`config.mk`:
```
export PLATFORM = asap7
export DESIGN_NAME = reg_wr_arb
export DESIGN_NICKNAME = d
export VERILOG_FILES = /design/src/rtl/reg_wr_arb_pkg.sv /design/src/rtl/reg_wr_arb_rr_pick.sv /design/src/rtl/reg_wr_arb.sv
export SDC_FILE = /design/constraint.sdc
export NUM_CORES = 1
export LEC_CHECK = 0
export CORE_ASPECT_RATIO = 1.2
export CORE_UTILIZATION = 60
export CORNER = BC
export DETAILED_ROUTE_END_ITERATION = 10
export DONT_BUFFER_PORTS = 1
export HOLD_SLACK_MARGIN = 10.0
export PLACE_DENSITY = 0.9
export SETUP_SLACK_MARGIN = 20.0
export SYNTH_ARGS = -nofsm -noshare
export SYNTH_HDL_FRONTEND = slang
export SYNTH_SLANG_ARGS = --single-unit
export TNS_END_PERCENT = 100
```
`constraint.sdc`:
```
# times in ps, capacitances in fF
create_clock -name clk -period 390 [get_ports clk]
set_clock_uncertainty 20 [all_clocks]
set_input_delay 19.5 -clock clk [delete_from_list [all_inputs] [get_ports clk]]
set_output_delay 19.5 -clock clk [all_outputs]
set_load 0.5 [all_outputs]
```
`src/rtl/reg_wr_arb_pkg.sv`:
```
// rtl/reg_wr_arb_pkg.sv - shared constants for the register write arbiter
// Purpose: default sizing for reg_wr_arb plus the register data width.
// Ports: none (package).
package reg_wr_arb_pkg;

  localparam int NREQ_DEF = 4;   // write requesters
  localparam int NREG_DEF = 8;   // registers served
  localparam int AW_DEF   = 3;   // register index width, log2(NREG_DEF)
  localparam int DW       = 32;  // register / write data width

endpackage

```
`src/rtl/reg_wr_arb_rr_pick.sv`:
```
// rtl/reg_wr_arb_rr_pick.sv - reusable round-robin picker with rotating pointer
// Purpose: picks the first set request searching upward from ptr (wrapping),
//          then moves ptr to winner+1 whenever a grant is issued.
// Ports:
//   i_clk, i_rst   clock, asynchronous active-high reset (ptr -> 0)
//   i_en           grant enable; no grant and no ptr move when 0
//   i_req  [N]     request vector
//   o_gnt  [N]     one-hot-or-zero grant (combinational)
//   o_id   [PW]    index of the granted request
//   o_any          a grant is issued this cycle
module rr_pick #(
  parameter int N  = 4,
  parameter int PW = $clog2(N)
) (
  input  logic          i_clk,
  input  logic          i_rst,
  input  logic          i_en,
  input  logic [N-1:0]  i_req,
  output logic [N-1:0]  o_gnt,
  output logic [PW-1:0] o_id,
  output logic          o_any
);

  localparam logic [PW:0] L_N = (PW+1)'(N);

  logic [PW-1:0] r_ptr;
  logic [PW:0]   w_s;
  logic [PW-1:0] w_idx;
  logic [PW:0]   w_nx;

  // Walk N positions starting at ptr; the first hit wins and blocks later ones.
  always_comb begin
    o_gnt = '0;
    o_id  = '0;
    o_any = 1'b0;
    w_s   = '0;
    w_idx = '0;
    for (int i = 0; i < N; i++) begin
      w_s = {1'b0, r_ptr} + (PW+1)'(i);
      if (w_s >= L_N) w_s = w_s - L_N;
      w_idx = w_s[PW-1:0];
      if (i_en && !o_any && i_req[w_idx]) begin
        o_gnt[w_idx] = 1'b1;
        o_id         = w_idx;
        o_any        = 1'b1;
      end
    end
  end

  // Next pointer is winner+1, wrapping at N (N need not be a power of 2).
  always_comb begin
    w_nx = {1'b0, o_id} + (PW+1)'(1);
    if (w_nx >= L_N) w_nx = '0;
  end

  always_ff @(posedge i_clk or posedge i_rst) begin
    if (i_rst) begin
      r_ptr <= '0;
    end else if (o_any) begin
      r_ptr <= w_nx[PW-1:0];
    end
  end

endmodule

```
`src/rtl/reg_wr_arb.sv`:
```
// rtl/reg_wr_arb.sv - round-robin arbiter funnelling N write requesters onto a register file
// Purpose: grants one requester per cycle, registers the winner's write as a
//          one-hot register enable plus shared write data.
// Config macro: REG_WR_ARB_PRIO0_EN - requester 0 always wins when valid and
//          not on hold; round-robin then covers requesters 1..NREQ-1 only.
// Ports:
//   clk, rst    clock, asynchronous active-high reset
//   hold        suppress new grants
//   req_valid   per-requester write request            [NREQ]
//   req_addr    per-requester register index           [NREQ*AW]
//   req_data    per-requester write data               [NREQ*DW]
//   req_ready   one-hot-or-zero grant (combinational)  [NREQ]
//   rf_we       registered one-hot register enable     [NREG]
//   rf_wdata    registered write data                  [DW]
//   gnt_id      registered index of the writing requester
//   busy        registered, high while rf_we is nonzero
module reg_wr_arb
  import reg_wr_arb_pkg::*;
#(
  parameter int NREQ = NREQ_DEF,
  parameter int NREG = NREG_DEF,
  parameter int AW   = AW_DEF,
  localparam int GW  = $clog2(NREQ)
) (
  input  logic               clk,
  input  logic               rst,
  input  logic               hold,
  input  logic [NREQ-1:0]    req_valid,
  input  logic [NREQ*AW-1:0] req_addr,
  input  logic [NREQ*DW-1:0] req_data,
  output logic [NREQ-1:0]    req_ready,
  output logic [NREG-1:0]    rf_we,
  output logic [DW-1:0]      rf_wdata,
  output logic [GW-1:0]      gnt_id,
  output logic               busy
);

  logic            w_en;
  logic            w_rr_en;
  logic [NREQ-1:0] w_rr_req;
  logic [NREQ-1:0] w_rr_gnt;
  logic [GW-1:0]   w_rr_id;
  logic            w_rr_any;
  logic [GW-1:0]   w_id;
  logic            w_any;
  logic [AW-1:0]   w_addr;
  logic [DW-1:0]   w_data;

  // Reset also blocks grants so nothing handshakes while rst is high.
  assign w_en = !hold && !rst;

`ifdef REG_WR_ARB_PRIO0_EN
  logic w_p0;
  assign w_p0      = w_en && req_valid[0];
  assign w_rr_req  = req_valid & ~NREQ'(1);
  assign w_rr_en   = w_en && !w_p0;
  assign req_ready = w_p0 ? NREQ'(1) : w_rr_gnt;
  assign w_id      = w_p0 ? '0 : w_rr_id;
  assign w_any     = w_p0 || w_rr_any;
`else
  assign w_rr_req  = req_valid;
  assign w_rr_en   = w_en;
  assign req_ready = w_rr_gnt;
  assign w_id      = w_rr_id;
  assign w_any     = w_rr_any;
`endif

  rr_pick #(
    .N  (NREQ),
    .PW (GW)
  ) u_rr_pick (
    .i_clk (clk),
    .i_rst (rst),
    .i_en  (w_rr_en),
    .i_req (w_rr_req),
    .o_gnt (w_rr_gnt),
    .o_id  (w_rr_id),
    .o_any (w_rr_any)
  );

  // AND-OR select of the granted requester's address and data.
  always_comb begin
    w_addr = '0;
    w_data = '0;
    for (int k = 0; k < NREQ; k++) begin
      if (req_ready[k]) begin
        w_addr = req_addr[k*AW +: AW];
        w_data = req_data[k*DW +: DW];
      end
    end
  end

  // rf_we is a one-cycle pulse; wdata/gnt_id keep the last write's values.
  always_ff @(posedge clk or posedge rst) begin
    if (rst) begin
      rf_we    <= '0;
      rf_wdata <= '0;
      gnt_id   <= '0;
      busy     <= 1'b0;
    end else if (w_any) begin
      rf_we    <= {{(NREG-1){1'b0}}, 1'b1} << w_addr;
      rf_wdata <= w_data;
      gnt_id   <= w_id;
      busy     <= 1'b1;
    end else begin
      rf_we    <= '0;
      busy     <= 1'b0;
    end
  end

endmodule

```
==> results by group, run 1 <==
Outcome
  • Status: complete, but fails checks
  • Violated checks: hold timing

Synth
  • FFs w/ async S/R, synth: 1.00
  • Largest family of logic cells by synthesized area: compound AO/OA/AOI/OAI gates
  • Compound-gate portion of the synthesized area: 0.414
  • Top FF cell, synth: DFFASRHQNx1
  • Synth top area share: 0.380
  • Post-synthesis sequential area ratio: 0.380
  • Dominant cells by area after synthesis: DFFASRHQNx1, AO222x2, OA22x2
  • Yosys warning total: 1
  • Cell variety after synth: 39
  • Simple-Gate Fraction of Synth Area: 0.100
  • Cell count after synthesis: 304
  • Synth area leader: DFFASRHQNx1
  • Adder and majority gate portion of the synthesized area: 0
  • Mapped Area: 44.9 sq um
  • Synth Register Bits: 45
  • Syn avg cell area: between 0.1 and 0.15 sq um
  • Xor/xnor share of the synthesized area: 0

Hold path
  • Hold-critical path depth: 3
  • Worst hold path type: in2reg

Final layout
  • Ant. Diodes: 0
  • Filler cells: around 220
  • Share of layout cells above drive strength 1: 0.591
  • Most frequent cells in the layout: BUFx2, INVx1, DFFASRHQNx1, TIEHIx1, AO21x1
  • Most common cell after layout, fill and taps aside: BUFx2
  • # nets final: between 600 and 700
  • Area grow syn2layout: 41.5%

Power and ir drop
  • Leakage Power: about 31 nW
  • Pwr Density: 22,100 mW/mm^2
  • Pwr Total: ~1.4 mW
  • Peak VDD IR: 6.47 mV

STA
  • WHS: -8.98 ps
  • Final period util: 0.939
  • Rel. slew slack: 0.760
  • Fin Setup TNS: 0 ps
  • Slew Viols, Final: 0
  • Final Hold Viols: 7
  • Actual slew at the worst max-slew pin: about 77 ps
  • Min Clock Period, post-route: 366 ps
  • Endpoints failing setup: 0
  • RSZ-0062 raised after global routing: no
  • Highest Clock Rate: 2730 MHz

Critical path
  • Crit Path Class: reg2reg
  • Endpoint class of the critical path: register
  • Worst Path Required: around 400 ps
  • Crit Path Max Fanout: 22
  • Startpoint class of the critical path: register
  • WP data arrival: 375 ps
  • FF-to-FF path depth: 13

Route
  • M3 Routed Length: around 840 um
  • WL final: between 1500 and 2000 um
  • M4 WL: around 300 um
  • DRT Pass-1 Iters: 4
  • DRT antenna net count: 0
  • Routed len/inst: 2.79 um
  • Wl on M2: approximately 360 um
  • DR DRC count: 0
  • 1st-iter DRT viols: between 150 and 200
  • Via count: around 4,900
  • Average vias per placed instance: a little under 8

Floorplanning
  • Die Area: between 100 and 150 sq um
  • Area of the core: between 70 and 80 sq um
  • Number of top-level pins: a little under 200
  • Die X: a little under 10 um
  • Rows: 34
  • Die height: between 10 and 15 um
  • Initial Util: 0.624

Run
  • Max-Cap Viols: 0

Clock network
  • Clk pin slew, worst setup/hold paths: approximately 36 ps
  • CTS sink count: 45
  • CTS Buf Count: 5
  • Clk buf depth: 2
  • Root Buffer: BUFx2
  • Total number of H-tree levels: 2
  • Clock Latency Late Sink: around 43 ps
  • CTS tree: done

GRT
  • Largest net degree at the start of global routing: 24
  • Grt total ovfl: 0
  • First-pass GRT wire length: around 2000 um
  • Vias in the first global route: 3,877
  • Global Route Usage Sum: 0.134

Placement
  • Port Buffers: 0
  • GPL Wtd Cong: roughly 0.6
  • DP HPWL: 889 um
-- per-layer routing --
layer	global-route usage	vias to the layer above
M5	0.0848	2
M6	0	0
M3	0.263	709
M2	0.267	2358
M7	0	-
M4	0.0480	175
M1	-	1620
-- synthesized netlist by cell type, types with 3 or more instances --
cell type,n
AND2x2,10
AND3x1,9
AND4x1,4
AO21x1,40
AO221x1,5
AO222x2,32
AO22x1,4
AOI221x1,3
BUFx2,21
BUFx6f,4
DFFASRHQNx1,45
INVx1,48
OA211x2,3
OA21x2,5
OA22x2,33
OR3x1,5
OR4x1,4
-- critical path, cell delays in order (launching register included) --
cell and delay (ps):
DFFASRHQNx1 54, BUFx6f 20, AND2x2 19, AO21x1 19, AO33x2 36, AO21x2 27, NOR3x2 16, AO221x1 28
BUFx3 29, AOI221x1 15, BUFx2 15, BUFx2 12, BUFx2 16, AND4x1 23
-- stage by stage --
| stage | utilization | instances | hold slack (ps) | cell area [sq um] | worst slack, ps |
|---|---|---|---|---|---|
| after floorplan | - | 348 | 16.4 | 46.8 | 79.2 |
| after global placement | 0.661 | 403 | 18.9 | 47.5 | 42.1 |
| after detailed placement | 0.661 | 403 | 19.2 | 47.5 | 34.7 |
| after CTS | 0.775 | 512 | -24.7 | 55.7 | 29.5 |
| after global routing | 0.884 | 618 | -8.95 | 63.5 | 18.9 |
| final | 0.884 | 618 | -8.98 | 63.5 | 23.7 |
-- logic make-up (layout without fill, tap and decap cells) --
kind of cell	after synthesis	count (layout)
other cells	1	45
simple gates	44	44
buf+inv	77	279
compound gates	137	137
flops	45	45
-- layout make-up --
cell class | count | area (sq um) | share of cell area
inverters | 50 | 2.22 | 0.0349
clock buffers | 6 | 0.598 | 0.00941
tie cells | 45 | 1.97 | 0.0310
flip-flops and latches | 45 | 17.1 | 0.269
well taps | 68 | 1.98 | 0.0312
multi-input cells | 181 | 23.1 | 0.364
repair buffers | 221 | 16.4 | 0.258
clock inverters | 2 | 0.190 | 0.00298
-- power by group --
group	switching, mW	internal [mW]	leakage, nW
Combinational	0.446	0.532	25.4
Sequential	0.0295	0.297	5.25
Clock	0.0629	0.0392	0.593
-- timing repair --
action | in CTS | in global routing
gates resized for setup | 0 | 0
endpoints found under the setup margin | 0 | 8
setup buffers | 0 | 2
hold endpoints to repair | 65 | 40
hold buffers | 101 | 104
-- final timing paths --
| check | start | to | slack [ps] |
|---|---|---|---|
| min reg2reg | gnt_id[1] | gnt_id[1] | 34 |
| min in group asynchronous | rst | rf_we[5] | 17 |
| max reg2reg | u_rr_pick.r_ptr[0] | rf_we[3] | 24 |
| max | u_rr_pick.r_ptr[0] | rf_we[3] | 24 |
| min | req_addr[8] | rf_we[4] | -9 |
| max in group asynchronous | rst | rf_wdata[5] | 276 |
-- sequential cells by signal (all words and copies together) (netlist names) --
name             count
rf_wdata            32
rf_we                8
gnt_id               2
u_rr_pick.r_ptr      2
busy                 1
No activity file was read; power rests on OpenSTA's default activity.
==> run 2, diff against run 1 <==
--- a/config.mk
+++ b/config.mk
@@ -12,6 +12,7 @@
 export DONT_BUFFER_PORTS = 1
 export HOLD_SLACK_MARGIN = 10.0
 export PLACE_DENSITY = 0.9
+export RECOVER_POWER = 25
 export SETUP_SLACK_MARGIN = 20.0
 export SYNTH_ARGS = -nofsm -noshare
 export SYNTH_HDL_FRONTEND = slang
==> run 2 against run 1 <==
Effect of this change: the flow still finishes with violations (hold timing); register-to-register slack hardly changed; global-route usage unchanged; worst setup slack barely moved; cell count is the same; via count down 0.12%; critical endpoint unchanged; largest power group unchanged.
==> results by group, run 2 (synthesized netlist as in run 1, its figures left out) <==
Clock network
  • Clk buf depth: 2 (unchanged)
  • CTS sink count: 45 (unchanged)
  • Clock Latency Late Sink: 43 ps (about the same)
  • Total number of H-tree levels: 2 (unchanged)
  • Root Buffer: BUFx2
  • CTS tree: done
  • Clk pin slew, worst setup/hold paths: 36 ps (about the same)
  • CTS Buf Count: 5 (unchanged)

Final layout
  • Largest register FFs: 32 (unchanged)
  • Most frequent cells in the layout: BUFx2, INVx1, DFFASRHQNx1, TIEHIx1, AO21x1
  • # nets final: 696 (unchanged)
  • Share of layout cells above drive strength 1: 0.591 (unchanged)
  • Largest registers: rf_wdata: 32 flops, rf_we: 8 flops
  • Area grow syn2layout: 41.5% (about the same)
  • Filler cells: 221 (unchanged)
  • Final Cell Area: 63.5 sq um (about the same)
  • Most common cell after layout, fill and taps aside: BUFx2
  • Ant. Diodes: 0 (unchanged)
  • Reg with most FFs: rf_wdata
  • Multi-input gate area in the final layout: 23.1 sq um (unchanged)
  • Register area: 17.1 sq um (unchanged)

Power and ir drop
  • Sw frac: 0.383 (about the same)
  • Internal cell power: 868 uW (about the same)
  • Peak VDD IR: 6.48 mV (+0.12%)
  • Sequential power share: 0.232 (about the same)
  • Pwr Density: 22,100 mW/mm^2 (about the same)
  • Leakage Power: 31.2 nW (about the same)
  • Combinational power share: 0.695 (about the same)
  • Psw: 538 uW (about the same)
  • Clock share of power: 0.073 (about the same)

Outcome
  • Violated checks: hold timing
  • Status: complete, but fails checks

Critical path
  • Endpoint class of the critical path: register
  • FF-to-FF path depth: 13 (unchanged)
  • Worst Path Required: 399 ps (about the same)
  • Startpoint class of the critical path: register
  • Flop2flop setup slack: 24 ps (about the same)
  • WP data arrival: 375 ps (about the same)
  • Worst r2r src: u_rr_pick.r_ptr[0]
  • Crit Path Max Fanout: 22 (unchanged)
  • R2r endpoint: rf_we[3]
  • Crit Path Class: reg2reg

Route
  • DRT Pass-1 Iters: 4 (unchanged)
  • M4 WL: 302 um (unchanged)
  • Wl on M2: 364 um (unchanged)
  • DRT antenna net count: 0 (unchanged)
  • Average vias per placed instance: 7.86 (-0.12%)
  • Routed len/inst: 2.79 um (unchanged)
  • DR DRC count: 0 (unchanged)
  • WL final: 1720 um (unchanged)
  • 1st-iter DRT viols: 177 (-2.2%)
  • M3 Routed Length: 841 um (+0.12%)
  • Via count: 4,858 (-0.12%)

GRT
  • Grt total ovfl: 0 (unchanged)
  • First-pass GRT wire length: 1960 um (unchanged)
  • Largest net degree at the start of global routing: 24 (unchanged)
  • Vias in the first global route: 3,877 (unchanged)
  • Global Route Usage Sum: 0.134 (unchanged)

STA
  • Slew Viols, Final: 0 (unchanged)
  • RSZ-0062 raised after global routing: no
  • Final period util: 0.939 (about the same)
  • Rel. slew slack: 0.760 (about the same)
  • Highest Clock Rate: 2730 MHz (about the same)
  • Actual slew at the worst max-slew pin: 76.9 ps (+0.0526 ps)
  • Endpoints failing setup: 0 (unchanged)
  • WHS: -9.04 ps (-0.0525 ps)
  • Final Hold Viols: 7 (unchanged)
  • Min Clock Period, post-route: 366 ps (-0.0395 ps)
  • Fin Setup TNS: 0 ps (unchanged)

Run
  • Max-Cap Viols: 0 (unchanged)

Floorplanning
  • Die X: 9.89 um (unchanged)
  • Die Area: 114 sq um (unchanged)
  • Rows: 34 (unchanged)
  • Initial Util: 0.624 (unchanged)
  • Number of top-level pins: 194 (unchanged)
  • Die height: 11.5 um (unchanged)
  • Area of the core: 71.9 sq um (unchanged)

Placement
  • Port Buffers: 0 (unchanged)
  • DP HPWL: 889 um (unchanged)
  • Placed cell areas: 47.5 sq um (unchanged)
  • GPL Wtd Cong: 0.588 (unchanged)

Hold path
  • Hold-critical path depth: 3 (unchanged)
  • Worst hold path type: in2reg
  • End of the worst hold path: rf_we[4]
  • Worst hold path startpoint: req_addr[8]
[run 2: cell types whose count changed in the layout (fill, tap and decap cells not counted)]
| cell | change |
|---|---|
| BUFx2 | +1 |
| BUFx3 | -1 |
[run 2: power groups by stage]
| stage | clock [mW] | combinational [mW] | sequential [mW] |
|---|---|---|---|
| 6_report | 0.102 | 0.978 | 0.326 |
| 5_1_grt | 0.104 | 1.00 | 0.329 |
| 4_1_cts | 0.101 | 0.730 | 0.329 |
| 3_5_place_dp | 0 | 0.645 | 0.335 |
| 3_3_place_gp | 0 | 0.634 | 0.334 |
| 2_1_floorplan | 0 | 0.606 | 0.330 |
[run 2: repair_timing]
action | 4_1_cts | 5_1_grt
setup endpoints to repair | 0 | 8
hold endpoints to repair | 65 | 40
setup buffers | 0 | 2
hold buffers | 101 | 104
resized for setup | 0 | 0
[run 2: worst max path at each step]
stage                     slack (ps)       end          startpoint
after floorplan                   79  rf_we[0]  u_rr_pick.r_ptr[0]
after global placement            42  rf_we[3]  u_rr_pick.r_ptr[0]
after detailed placement          35  rf_we[3]  u_rr_pick.r_ptr[0]
after CTS                         29  rf_we[3]  u_rr_pick.r_ptr[0]
after global routing              19  rf_we[3]  u_rr_pick.r_ptr[1]
final                             24  rf_we[3]  u_rr_pick.r_ptr[0]
[run 2: final cells by class]
class / count / area share
Multi-Input combinational cell: 181 / 0.364
Sequential cell: 45 / 0.269
Timing Repair Buffer: 221 / 0.258
Inverter: 50 / 0.0349
Tap cell: 68 / 0.0312
Tie cell: 45 / 0.0310
Clock buffer: 6 / 0.00941
Clock inverter: 2 / 0.00299
[run 2: through the flow]
| step | instances | power [mW] | utilization | setup slack (ps) |
|---|---|---|---|---|
| floorplan | 348 | 0.936 | - | 79.2 |
| global route | 618 | 1.43 | 0.883 | 18.9 |
| detailed placement | 403 | 0.980 | 0.661 | 34.7 |
| finish | 618 | 1.41 | 0.883 | 23.8 |
| global placement | 403 | 0.968 | 0.661 | 42.1 |
| CTS | 512 | 1.16 | 0.775 | 29.5 |
[run 2: layer usage]
metal,share of wire,track usage,vias up
M1,-,-,1620
M2,0.21,0.267,2354
M3,0.49,0.263,705
M4,0.18,0.0480,177
M5,0.12,0.0848,2
M6,0,0,0
M7,0,0,-
[run 2: critical path, cell delays in order, from the launching register on]
cell and delay (ps):
DFFASRHQNx1 54, BUFx6f 20, AND2x2 19, AO21x1 19
AO33x2 36, AO21x2 27, NOR3x2 16, AO221x1 28
BUFx3 29, AOI221x1 15, BUFx2 15, BUFx2 12
BUFx2 16, AND4x1 23
==> run 3, diff against run 2 <==
--- a/config.mk
+++ b/config.mk
@@ -5,13 +5,14 @@
 export SDC_FILE = /design/constraint.sdc
 export NUM_CORES = 1
 export LEC_CHECK = 0
+export CAP_MARGIN = 15
 export CORE_ASPECT_RATIO = 1.2
-export CORE_UTILIZATION = 60
+export CORE_UTILIZATION = 45
 export CORNER = BC
 export DETAILED_ROUTE_END_ITERATION = 10
 export DONT_BUFFER_PORTS = 1
 export HOLD_SLACK_MARGIN = 10.0
-export PLACE_DENSITY = 0.9
+export PLACE_DENSITY = 0.74
 export RECOVER_POWER = 25
 export SETUP_SLACK_MARGIN = 20.0
 export SYNTH_ARGS = -nofsm -noshare
==> constraint.sdc (replaced) <==
# times in ps, capacitances in fF
create_clock -name clk -period 420 [get_ports clk]
set_clock_uncertainty 20 [all_clocks]
set_input_delay 21 -clock clk [delete_from_list [all_inputs] [get_ports clk]]
set_output_delay 21 -clock clk [all_outputs]
set_load 0.5 [all_outputs]
==> run 3 against run 2 <==
Effect of this change: utilization fell by 23 points; flip-flop and latch count did not move; critical endpoint is now rf_wdata[17]; sequential power is 7.7% lower; the run still ends with hold timing unresolved.
==> results by group, run 3 (synthesized netlist as in run 1, its figures left out) <==
Final layout
  • Most common cell after layout, fill and taps aside: BUFx2
  • Filler cells: 441 (+100%)
  • Register area: 17.1 sq um (unchanged)
  • Largest registers: rf_wdata: 32 flops, rf_we: 8 flops
  • # nets final: 694 (-0.29%)
  • Most frequent cells in the layout: BUFx2, INVx1, DFFASRHQNx1, TIEHIx1, AO21x1
  • Share of layout cells above drive strength 1: 0.589 (-0.00149)
  • Area grow syn2layout: 41.9%
  • Reg with most FFs: rf_wdata
  • Largest register FFs: 32 (unchanged)
  • Post-Layout Cell Count: 628 (+1.6%)
  • Multi-input gate area in the final layout: 23.1 sq um (unchanged)
  • Ant. Diodes: 0 (unchanged)

Floorplanning
  • Number of top-level pins: 194 (unchanged)
  • Rows: 40 (+18%)
  • Area of the core: 98.0 sq um (+36%)
  • Die Area: 144 sq um (+27%)
  • Initial Util: 0.458 (-0.166)
  • Die X: 11.1 um (+12%)
  • Die height: 12.9 um (+13%)

Outcome
  • Violated checks: hold timing
  • Status: complete, but fails checks

GRT
  • Grt total ovfl: 0 (unchanged)
  • First-pass GRT wire length: 1870 um (-5.0%)
  • Largest net degree at the start of global routing: 40 (+67%)
  • Vias in the first global route: 3,892 (+0.39%)
  • Global Route Usage Sum: 0.101 (-0.0331)

Placement
  • Post-Place Cells: 413 (+2.5%)
  • GPL Wtd Cong: 0.550 (-6.3%)
  • Port Buffers: 0 (unchanged)
  • DP HPWL: 873 um (-1.8%)
  • Placement Setup Slack: 68.3 ps (+33.6 ps)

Clock network
  • Post-CTS setup buffer count: 0 (unchanged)
  • CTS Buf Count: 5 (unchanged)
  • Root Buffer: BUFx4
  • Clock Latency Late Sink: 43 ps (about the same)
  • Clk pin slew, worst setup/hold paths: 20 ps (-16 ps)
  • CTS sink count: 45 (unchanged)
  • Total number of H-tree levels: 2 (unchanged)
  • Clk buf depth: 2 (unchanged)
  • CTS tree: done

Route
  • M4 WL: 211 um (-30%)
  • M3 Routed Length: 749 um (-11%)
  • Wl on M2: 376 um (+3.3%)
  • 1st-iter DRT viols: 167 (-5.6%)
  • DRT Pass-1 Iters: 4 (unchanged)
  • Routed len/inst: 2.33 um (-16%)
  • DRT antenna net count: 0 (unchanged)
  • WL final: 1470 um (-15%)
  • DR DRC count: 0 (unchanged)
  • Average vias per placed instance: 7.17 (-8.8%)
  • Via count: 4,502 (-7.3%)

Power and ir drop
  • Leakage Power: 31.1 nW (-0.30%)
  • Pwr Density: 20,600 mW/mm^2 (-6.8%)
  • Peak VDD IR: 6.23 mV (-3.8%)

Run
  • Max-Cap Viols: 0 (unchanged)

STA
  • Actual slew at the worst max-slew pin: 93.5 ps (+16.6 ps)
  • Fin Setup TNS: 0 ps (unchanged)
  • Final period util: 0.925 (-0.0142)
  • Final Hold Viols: 5 (-2)
  • Highest Clock Rate: 2570 MHz (-5.7%)
  • Fin worst setup slack: 31.6 ps (+7.78 ps)
  • Slew Viols, Final: 0 (unchanged)
  • RSZ-0062 raised after global routing: no
  • WHS: -8.61 ps (+0.428 ps)
  • Min Clock Period, post-route: 388 ps (+22.2 ps)
  • Endpoints failing setup: 0 (unchanged)
  • Rel. slew slack: 0.708 (-0.0520)

Critical path
  • Startpoint class of the critical path: register
  • Endpoint class of the critical path: register
  • WP data arrival: 411 ps (+35 ps)
  • Worst Path Required: 442 ps (+43 ps)
  • Crit Path Class: reg2reg
  • Crit Path Max Fanout: 17 (-23%)

Hold path
  • Worst hold path type: in2reg
[run 3: changes by cell type in the layout (fill, tap and decap cells not counted)]
| cell | delta |
|---|---|
| INVx3 | +1 |
| BUFx2 | -3 |
| BUFx12 | -1 |
| BUFx4 | +5 |
| BUFx3 | -5 |
| BUFx6f | +1 |
[run 3: stage by stage]
step                power, mW  cell area [sq um]   util
floorplan               0.870               46.8      -
global placement        0.907               47.8  0.488
detailed placement      0.915               47.8  0.488
CTS                      1.16               56.0  0.572
global route             1.35               63.7  0.650
finish                   1.31               63.7  0.650
[run 3: cell type report]
type	instances	area share
Sequential cell	45	0.268
Timing Repair Buffer	219	0.255
Clock inverter	3	0.00412
Clock buffer	5	0.00801
Inverter	50	0.0348
Tap cell	80	0.0366
Multi-Input combinational cell	181	0.363
Tie cell	45	0.0309
[run 3: routing by layer]
layer,vias up,track usage,part of all wire
M1,1616,-,-
M2,2254,0.190,0.26
M3,494,0.217,0.51
M4,138,0.0350,0.14
M5,0,0.0524,0.087
M6,0,0,0
M7,-,0,0
[run 3: path summary, 6_finish.rpt]
kind	start	to	slack, ps	cells after the start
setup / recovery	u_rr_pick.r_ptr[0]	rf_wdata[17]	32	13
hold / removal	req_data[62]	rf_wdata[30]	-9	3
setup reg to reg	u_rr_pick.r_ptr[0]	rf_wdata[17]	32	13
hold reg to reg	gnt_id[1]	gnt_id[1]	30	2
max in group asynchronous	rst	rf_wdata[1]	343	5
min in group asynchronous	rst	rf_wdata[23]	8	5
[run 3: critical path, stage by stage, from the launching register on]
cell         delay [ps]
DFFASRHQNx1          45
BUFx3                28
INVx2                22
AOI211x1             19
OR3x1                36
AO21x1               25
AO33x2               29
AO21x1               34
BUFx3                31
AO222x2              33
BUFx2                15
OA22x2               18
BUFx2                14
BUFx2                13
[run 3: power breakdown]
| group | internal [mW] | switching (mW) | leakage, nW |
|---|---|---|---|
| combinational | 0.524 | 0.398 | 25.3 |
| sequential | 0.276 | 0.0245 | 5.25 |
| clock | 0.0335 | 0.0583 | 0.576 |
[run 3: timing repair]
item / 4_1_cts / 5_1_grt
hold endpoints to repair: 68 / 68
hold buffers: 102 / 105
resized for setup: 0 / 0
